--- src/rtl/hazard_scoreboard.sv ---
// Hazard/forwarding controller: tracks in-flight destination registers across
// FWD_DEPTH stages after decode. Optional stall counter enabled by HAZARD_PERF_EN.
module hazard_scoreboard #(
  parameter int REG_ADDR_W = 5,
  parameter int NUM_REGS   = 32,
  parameter int FWD_DEPTH  = 3,
  parameter int LOAD_LAT   = 1,
  parameter int ZERO_REG   = 31,
  localparam int FSEL_W    = $clog2(FWD_DEPTH + 1)
) (
  input  logic                  clk,
  input  logic                  reset,
  input  logic                  id_valid,
  input  logic [REG_ADDR_W-1:0] id_rn,
  input  logic [REG_ADDR_W-1:0] id_rm,
  input  logic                  id_rn_used,
  input  logic                  id_rm_used,
  input  logic [REG_ADDR_W-1:0] id_rd,
  input  logic                  id_regwrite,
  input  logic                  id_is_load,
  input  logic                  flush,
  output logic                  stall,
  output logic [FSEL_W-1:0]     fwd_a,
  output logic [FSEL_W-1:0]     fwd_b,
`ifdef HAZARD_PERF_EN
  output logic [31:0]           stall_cycles,
`endif
  output logic [NUM_REGS-1:0]   pending_mask
);

  localparam logic [REG_ADDR_W-1:0] ZERO_ADDR = REG_ADDR_W'(ZERO_REG);
  localparam logic [NUM_REGS-1:0]   ONE_HOT0  = {{(NUM_REGS-1){1'b0}}, 1'b1};

  logic [FWD_DEPTH-1:0]  valid_q, valid_d;
  logic [FWD_DEPTH-1:0]  regwrite_q, regwrite_d;
  logic [FWD_DEPTH-1:0]  is_load_q, is_load_d;
  logic [REG_ADDR_W-1:0] rd_q [FWD_DEPTH];
  logic [REG_ADDR_W-1:0] rd_d [FWD_DEPTH];

  logic [FWD_DEPTH-1:0]  match_a_s, match_b_s;
  logic                  hazard_s;
  logic                  stall_s;
  logic [FSEL_W-1:0]     fwd_a_s, fwd_b_s;
  logic [NUM_REGS-1:0]   pending_s;

  // Operand match against each tracked entry, priority select and load-use hazard.
  always_comb begin
    match_a_s = '0;
    match_b_s = '0;
    fwd_a_s   = '0;
    fwd_b_s   = '0;
    hazard_s  = 1'b0;
    for (int k = 0; k < FWD_DEPTH; k++) begin
      match_a_s[k] = valid_q[k] & regwrite_q[k] & (rd_q[k] == id_rn) &
                     (id_rn != ZERO_ADDR) & id_rn_used;
      match_b_s[k] = valid_q[k] & regwrite_q[k] & (rd_q[k] == id_rm) &
                     (id_rm != ZERO_ADDR) & id_rm_used;
    end
    // Walk oldest to youngest so the youngest matching producer wins.
    for (int k = FWD_DEPTH - 1; k >= 0; k--) begin
      fwd_a_s = match_a_s[k] ? FSEL_W'(k + 1) : fwd_a_s;
      fwd_b_s = match_b_s[k] ? FSEL_W'(k + 1) : fwd_b_s;
    end
    for (int k = 0; k < LOAD_LAT; k++) begin
      hazard_s = hazard_s | ((match_a_s[k] | match_b_s[k]) & is_load_q[k]);
    end
    stall_s = id_valid & ~flush & hazard_s;
  end

  // Pending-write mask: one-hot OR of every valid writing entry, XZR included.
  always_comb begin
    pending_s = '0;
    for (int k = 0; k < FWD_DEPTH; k++) begin
      pending_s = pending_s |
                  ((valid_q[k] & regwrite_q[k]) ? (ONE_HOT0 << rd_q[k]) : '0);
    end
  end

  // Next state of the tracking shift register; stalls and flushes inject a bubble.
  always_comb begin
    valid_d[0]    = id_valid & ~flush & ~stall_s;
    regwrite_d[0] = id_regwrite;
    is_load_d[0]  = id_is_load;
    rd_d[0]       = id_rd;
    for (int i = 1; i < FWD_DEPTH; i++) begin
      valid_d[i]    = valid_q[i-1];
      regwrite_d[i] = regwrite_q[i-1];
      is_load_d[i]  = is_load_q[i-1];
      rd_d[i]       = rd_q[i-1];
    end
  end

  // Tracking shift register with asynchronous clear.
  always_ff @(posedge clk or negedge reset) begin
    if (!reset) begin
      valid_q    <= '0;
      regwrite_q <= '0;
      is_load_q  <= '0;
      for (int i = 0; i < FWD_DEPTH; i++) begin
        rd_q[i] <= '0;
      end
    end else begin
      valid_q    <= valid_d;
      regwrite_q <= regwrite_d;
      is_load_q  <= is_load_d;
      rd_q       <= rd_d;
    end
  end

  assign stall        = stall_s;
  assign fwd_a        = fwd_a_s;
  assign fwd_b        = fwd_b_s;
  assign pending_mask = pending_s;

`ifdef HAZARD_PERF_EN
  logic [31:0] stall_cycles_q, stall_cycles_d;

  // Saturating stall counter next value.
  always_comb begin
    if (stall_s && (stall_cycles_q != 32'hFFFF_FFFF)) begin
      stall_cycles_d = stall_cycles_q + 32'd1;
    end else begin
      stall_cycles_d = stall_cycles_q;
    end
  end

  // Stall counter register.
  always_ff @(posedge clk or negedge reset) begin
    if (!reset) begin
      stall_cycles_q <= 32'd0;
    end else begin
      stall_cycles_q <= stall_cycles_d;
    end
  end

  assign stall_cycles = stall_cycles_q;
`endif

endmodule

--- config.mk ---
export PLATFORM = asap7
export DESIGN_NAME = hazard_scoreboard
export DESIGN_NICKNAME = d
export VERILOG_FILES = /design/src/rtl/hazard_scoreboard.sv
export SDC_FILE = /design/constraint.sdc
export NUM_CORES = 1
export LEC_CHECK = 0
export BUFFER_PORTS_ARGS = -buffer_cell BUFx2_ASAP7_75t_R
export CORE_MARGIN = 1.2
export CORE_UTILIZATION = 30
export CORNER = TC
export DETAILED_ROUTE_END_ITERATION = 8
export PLACE_DENSITY = 0.57
export SLEW_MARGIN = 20
export SYNTH_ARGS = -nofsm -noshare
export SYNTH_HDL_FRONTEND = slang
export SYNTH_SLANG_ARGS = --single-unit
--- constraint.sdc ---
# times in ps, capacitances in fF
create_clock -name clk -period 510 [get_ports clk]
set_input_delay 102 -clock clk [delete_from_list [all_inputs] [get_ports clk]]
set_output_delay 102 -clock clk [all_outputs]
set_load 5 [all_outputs]
==> results.md, run 1 <==
* Status: finished clean
* CTS buffer count at 3
* Synth Flop Type: DFFASRHQNx1
* Initial Utilization at 31.0%
* Final setup TNS at 0 ps
* Pleak at about 28 nW
* Compound-cell area share of the yosys netlist at approximately a quarter
* Ys async rst share at between 90% and 100%
* Ys Warns at 1
* Synth Cell Area at between 20 and 30 sq um
* Critical-path top delay cell: DFFASRHQNx1
* Achievable Freq at about 2.2 GHz
* Final setup margin at between 50 and 60 ps
* Port bufs at a little under 60
* H-tree levels at 1
* Setup crit end kind: output port
* Via/cell ratio at 7.20
* CTS resizes at 0
* Height of the die at 12.1 um
* Share of layout cells above drive strength 1 at ~40%
* Final WL at around 800 um
* MaxCap Viol Count at 0
* Tcrit/Tclk final at between 80 and 90%
* Remaining antenna violation count at 0
* Die area at about 150 sq um
* CTS max path bufs at 2
* Crit path time final at 451 ps
* Adder-Cell Fraction of Synth Area at 0%
* # rows at 35
* Worst path required time at 408 ps
* Iter 0 DRT Violations at between 100 and 150
* Power per cell area at 2850 nW/um^2
* CP bufs+invs at 1
* CP Max Fanout at 11
* Antenna Cells at 0
* WS Path Type: reg2out
* Final net count at 308
* Mapped Cells at 209
* Worst hold path type: in2reg
* Die Wd at roughly 12 um
* Sequential fraction of the synthesis area at slightly below 30%
* Largest family of logic cells by synthesized area: compound AO/OA/AOI/OAI gates
* Slew Viols, Final at 0
* CTS root buffer: BUFx2
* Share of the synthesized area in the top cell type at 29.5%
* CP arrival at roughly 350 ps
* Post-CTS Hold Buffers at 0
* Xor-xnor portion of the synthesized cell area at ~18%
* Routed WL per cell at about 2.3 um
* Vias in the first global route at ~2300
* Worst skew pair latency at around 47 ps
* Simple-gate share of the synthesized area at a little over a fifth
* Crit path cell chain: XNOR2x2 > OR4x1 > OR5x1 > OA21x2 > NOR2x1 > BUFx2
* Synth Register Bits at 22
* Largest net degree at the start of global routing at 23
* Core area at 91.3 sq um
* Grt ovf at 0
* DR vias at ~2500
* Clock skew at about 2.2 ps
* Count of different cell masters after synthesis at 25
* DRC at 0
* First drt pass iteration count at 4
* CTS tree: built
* Synth area leader: DFFASRHQNx1
* Avg Inst Size Synth at between 0.1 and 0.15 sq um
* Final Wtd Congestion at ~0.6
* P&R area growth vs syn at 23.2%
* Crit-path leading delay family: flip-flops
* Final HPWL DP at between 600 and 700 um
* Global-route usage over all layers at between 6 and 7%
* Critical path's largest stage delay at 106 ps
* Setup repair bufs after CTS at 0
* Final setup violation count at 0
* Final hold vios at 0
* FF-to-FF setup slack at 240 ps
* Worst rel slew slack at between 60% and 70%
* CTS clk-pin slew, worst paths at between 30 and 40 ps
* Leading post-synthesis cells by cell area: DFFASRHQNx1 (29%), XNOR2x2 (10%), AO222x2 (8.7%), XNOR2x1 (7.4%), AO32x1 (7.0%)
* IR drop worst, VDD at 0.000977 V
* CTS sink count at 22
* Crit path launch type: register
* RSZ-0062 raised after global routing: no
* Boundary pin count at 60
* Pre-CTS setup slack at around 96 ps
* Global-route wire length before repair at around 1.2 mm
* Worst-Margin Slew at between 100 and 150 ps
[synth_stat cells (2+ instances only)]
| cell type | count |
|---|---|
| AND2x2 | 14 |
| AND3x1 | 15 |
| AND4x1 | 7 |
| AO21x1 | 22 |
| AO222x2 | 14 |
| AO32x1 | 17 |
| BUFx2 | 3 |
| BUFx3 | 3 |
| BUFx6f | 3 |
| DFFASRHQNx1 | 22 |
| INVx1 | 23 |
| INVx2 | 2 |
| NOR2x1 | 13 |
| OR4x1 | 10 |
| OR5x1 | 3 |
| XNOR2x1 | 12 |
| XNOR2x2 | 18 |
[routing by layer]
layer	global-route usage, %	wire, um	vias to the layer above
M7	0	0	-
M6	0	0	0
M5	1.58	28	0
M4	1.67	85	42
M3	13.4	392	199
M2	14.1	293	1405
M1	-	-	895
[state kept, by name (all words and copies together) (netlist names)]
name,cells
valid_q,3
rd_q,5
rd_d,10
is_load_q,1
regwrite_q,3
[stage by stage]
step                power, mW  utilization [%]  cells  instance area [sq um]  hold WS (ps)
finish                 0.0992             38.1    353                   34.8          45.9
detailed placement     0.0795             37.9    350                   34.6          57.1
floorplan              0.0710                -    230                   29.2          54.5
global route            0.103             38.1    353                   34.8          42.7
CTS                    0.0994             38.1    353                   34.8          46.6
global placement       0.0793             37.9    350                   34.6          55.9
[power by group]
part | internal, mW | switching [mW] | leakage (nW)
registers | 0.0417 | 0.00619 | 3.91
clock network | 0.00617 | 0.0148 | 0.205
logic | 0.0144 | 0.0160 | 23.6
[cell usage in the layout (no fill, tap or decap), drive strengths merged, types with 10 or more instances in the layout]
cell type	Yosys	final
BUF	9	62
XNOR2	30	30
INV	25	25
AO21	22	22
DFFASRHQN	22	22
TIEHI	1	22
AO32	17	17
AND3	16	16
AND2	14	14
AO222	14	14
NOR2	13	13
OR4	10	10
[worst paths after layout]
path                                      start                      to  depth (start not counted)
max in group asynchronous                 reset       rd_d[0]$_DFF_PN0_                          1
setup reg to reg              rd_d[9]$_DFF_PN0_    valid_q[0]$_DFF_PN0_                          5
hold reg to reg            valid_q[0]$_DFF_PN0_    valid_q[1]$_DFF_PN0_                          1
min in group asynchronous                 reset  is_load_q[0]$_DFF_PN0_                          1
hold / removal                       id_is_load  is_load_q[0]$_DFF_PN0_                          1
setup / recovery              rd_d[3]$_DFF_PN0_                fwd_b[1]                          6
[cell type report]
class	count	area [sq um]
Multi-Input combinational cell	152	17.9
Fill cell	502	56.5
Inverter	25	1.12
Timing Repair Buffer	59	4.30
Clock buffer	3	0.219
Tie cell	22	0.962
Sequential cell	22	8.34
Tap cell	70	2.04
[kinds of logic (layout without fill, tap and decap cells)]
logic type	Yosys count	in the layout
other	1	22
AND/OR/NAND/NOR	65	65
AO/OA/AOI/OAI	57	57
buffers and inverters	34	87
flip-flops	22	22
XOR/XNOR	30	30
Note: power is estimated with default switching activity, not from simulation.
==> inputs of run 2 (changes only) <==
- CORE_ASPECT_RATIO: unset -> 1.2
==> results.md, run 2 (synthesized netlist as in run 1, its figures left out) <==
* CP arrival at 359 ps (+10 ps)
* Status: finished clean
* Iter 0 DRT Violations at 119 (+17%)
* DRC at 0 (unchanged)
* CTS max path bufs at 2 (unchanged)
* Achievable Freq at 2.17 GHz (-2.2%)
* Largest net degree at the start of global routing at 23 (unchanged)
* Worst hold path type: in2reg
* Via/cell ratio at 7.16 (-0.48%)
* Routed WL per cell at 2.26 um (-0.11%)
* Hold_sp: id_is_load
* # rows at 38 (+8.6%)
* Slew Viols, Final at 0 (unchanged)
* IR drop worst, VDD at 0.000894 V (-8.5%)
* Die Wd at 11.3 um (-7.0%)
* Final setup violation count at 0 (unchanged)
* R2r worst-path depth at 5 (unchanged)
* Pleak at 27.9 nW (+0.86%)
* Crit. Startpoint: rd_d[3]$_DFF_PN0_
* Tcrit/Tclk final at 90.3% (+2.0 points)
* Height of the die at 13.0 um (+7.7%)
* DR vias at 2579 (+1.5%)
* Initial Utilization at 31.3% (+0.35 points)
* Commonest non-fill, non-tap cell in the layout: BUFx2
* Setup crit end kind: output port
* Final net count at 308 (unchanged)
* Worst-Margin Slew at 109 ps (+4.25 ps)
* Grt ovf at 0 (unchanged)
* Port bufs at 59 (unchanged)
* Worst skew pair latency at 49 ps (+2 ps)
* Final Util at 39.0% (+0.82 points)
* Critical R2R Capture: valid_q[0]$_DFF_PN0_
* FF+latch area at 8.34 sq um (unchanged)
* CTS tree: built
* CTS sink count at 22 (unchanged)
* Boundary pin count at 60 (unchanged)
* H-tree levels at 1 (unchanged)
* Global-route usage over all layers at 6.74% (+0.37 points)
* End of the worst hold path: is_load_q[0]$_DFF_PN0_
* Setup repair bufs after CTS at 0 (unchanged)
* WL M3 at 412 um (+5.1%)
* Clock skew at 5.08 ps (+2.91 ps)
* Die area at 147 sq um (+0.13%)
* FF-to-FF setup slack at 239 ps (about the same)
* Max reg flops at 10 (unchanged)
* M4 WL at 103 um (+21%)
* Worst Hold Path Cells at 1 (unchanged)
* CTS clk-pin slew, worst paths at 40 ps (+2 ps)
* Final HPWL DP at 636 um (+0.32%)
* Power per cell area at 3040 nW/um^2 (+6.8%)
* Fill count at 467 (-7.0%)
* Core area at 90.3 sq um (-1.1%)
* Remaining antenna violation count at 0 (unchanged)
* WS Path Type: reg2out
* Final WL at 815 um (+1.9%)
* Share of layout cells above drive strength 1 at 40.5% (+0.21 points)
* Final setup TNS at 0 ps (unchanged)
* Antenna Cells at 0 (unchanged)
* RSZ-0062 raised after global routing: no
* Post-CTS Hold Buffers at 0 (unchanged)
* Worst rel slew slack at 65.9% (-1.3 points)
* RR Startpoint: rd_d[9]$_DFF_PN0_
* Multi-input gate area at 17.9 sq um (unchanged)
* CP Max Fanout at 11 (unchanged)
* P&R area growth vs syn at 24.4%
* CTS root buffer: BUFx2
* Worst path required time at 408 ps (about the same)
* Final Wtd Congestion at 0.615 (+2.0%)
* Crit path time final at 461 ps (+10.0 ps)
* First drt pass iteration count at 4 (unchanged)
* Global-route wire length before repair at 1.25 mm (+3.7%)
* Post-route M2 wirelength at 274 um (-6.5%)
* CTS resizes at 0 (unchanged)
* Final hold vios at 0 (unchanged)
* MaxCap Viol Count at 0 (unchanged)
* CTS buffer count at 3 (unchanged)
* Commonest non-fill, non-tap cells in the layout: BUFx2 (62), INVx1 (23), AO21x1 (22), DFFASRHQNx1 (22), TIEHIx1 (22)
* Vias in the first global route at 2352 (+0.60%)
* Crit path launch type: register
[run 2: cell count changes in the layout (fill, tap and decap cells not counted)]
cell	delta
BUFx8	+1
[run 2: area by class of cell]
class                   count  share of cell area (%)
multi-input cells         152                    50.7
inverters                  25                    3.19
repair buffers             59                    12.2
clock buffers               4                    1.12
tie cells                  22                    2.73
flip-flops and latches     22                    23.7
well taps                  76                    6.30
[run 2: critical path: stages (launching register included)]
cell and delay (ps):
DFFASRHQNx1 109, XNOR2x2 49, OR4x1 37, OR5x1 52
OA21x2 23, NOR2x1 9, BUFx2 27
[run 2: where the power goes]
part	leakage, nW	switching [mW]	internal [mW]
clock	0.443	0.0160	0.0127
sequential	3.91	0.00621	0.0417
combinational	23.6	0.0161	0.0144
[run 2: stage by stage]
step                      total power, mW  hold slack, ps  setup WS (ps)  area, sq um  std cells
after detailed placement           0.0795            58.4           95.9         34.8        356
after CTS                           0.107            44.6           49.1         35.2        360
after floorplan                    0.0710            54.5            141         29.2        230
after global placement             0.0794            58.7           96.3         34.8        356
after global routing                0.111            41.4           38.0         35.2        360
final                               0.107            44.7           49.2         35.2        360
[run 2: worst max path at each step]
stage	end	slack [ps]	cells after the start
after floorplan	stall	141	5
after global placement	fwd_b[1]	96	7
after detailed placement	fwd_b[1]	96	7
after CTS	fwd_b[1]	49	6
after global routing	fwd_b[1]	38	6
final	fwd_b[1]	49	6
[run 2: routing by layer]
metal / track usage (%) / part of all wire, %
M7: 0 / 0
M6: 0 / 0
M5: 1.48 / 2.8
M4: 1.94 / 13
M3: 14.4 / 51
M2: 14.7 / 34
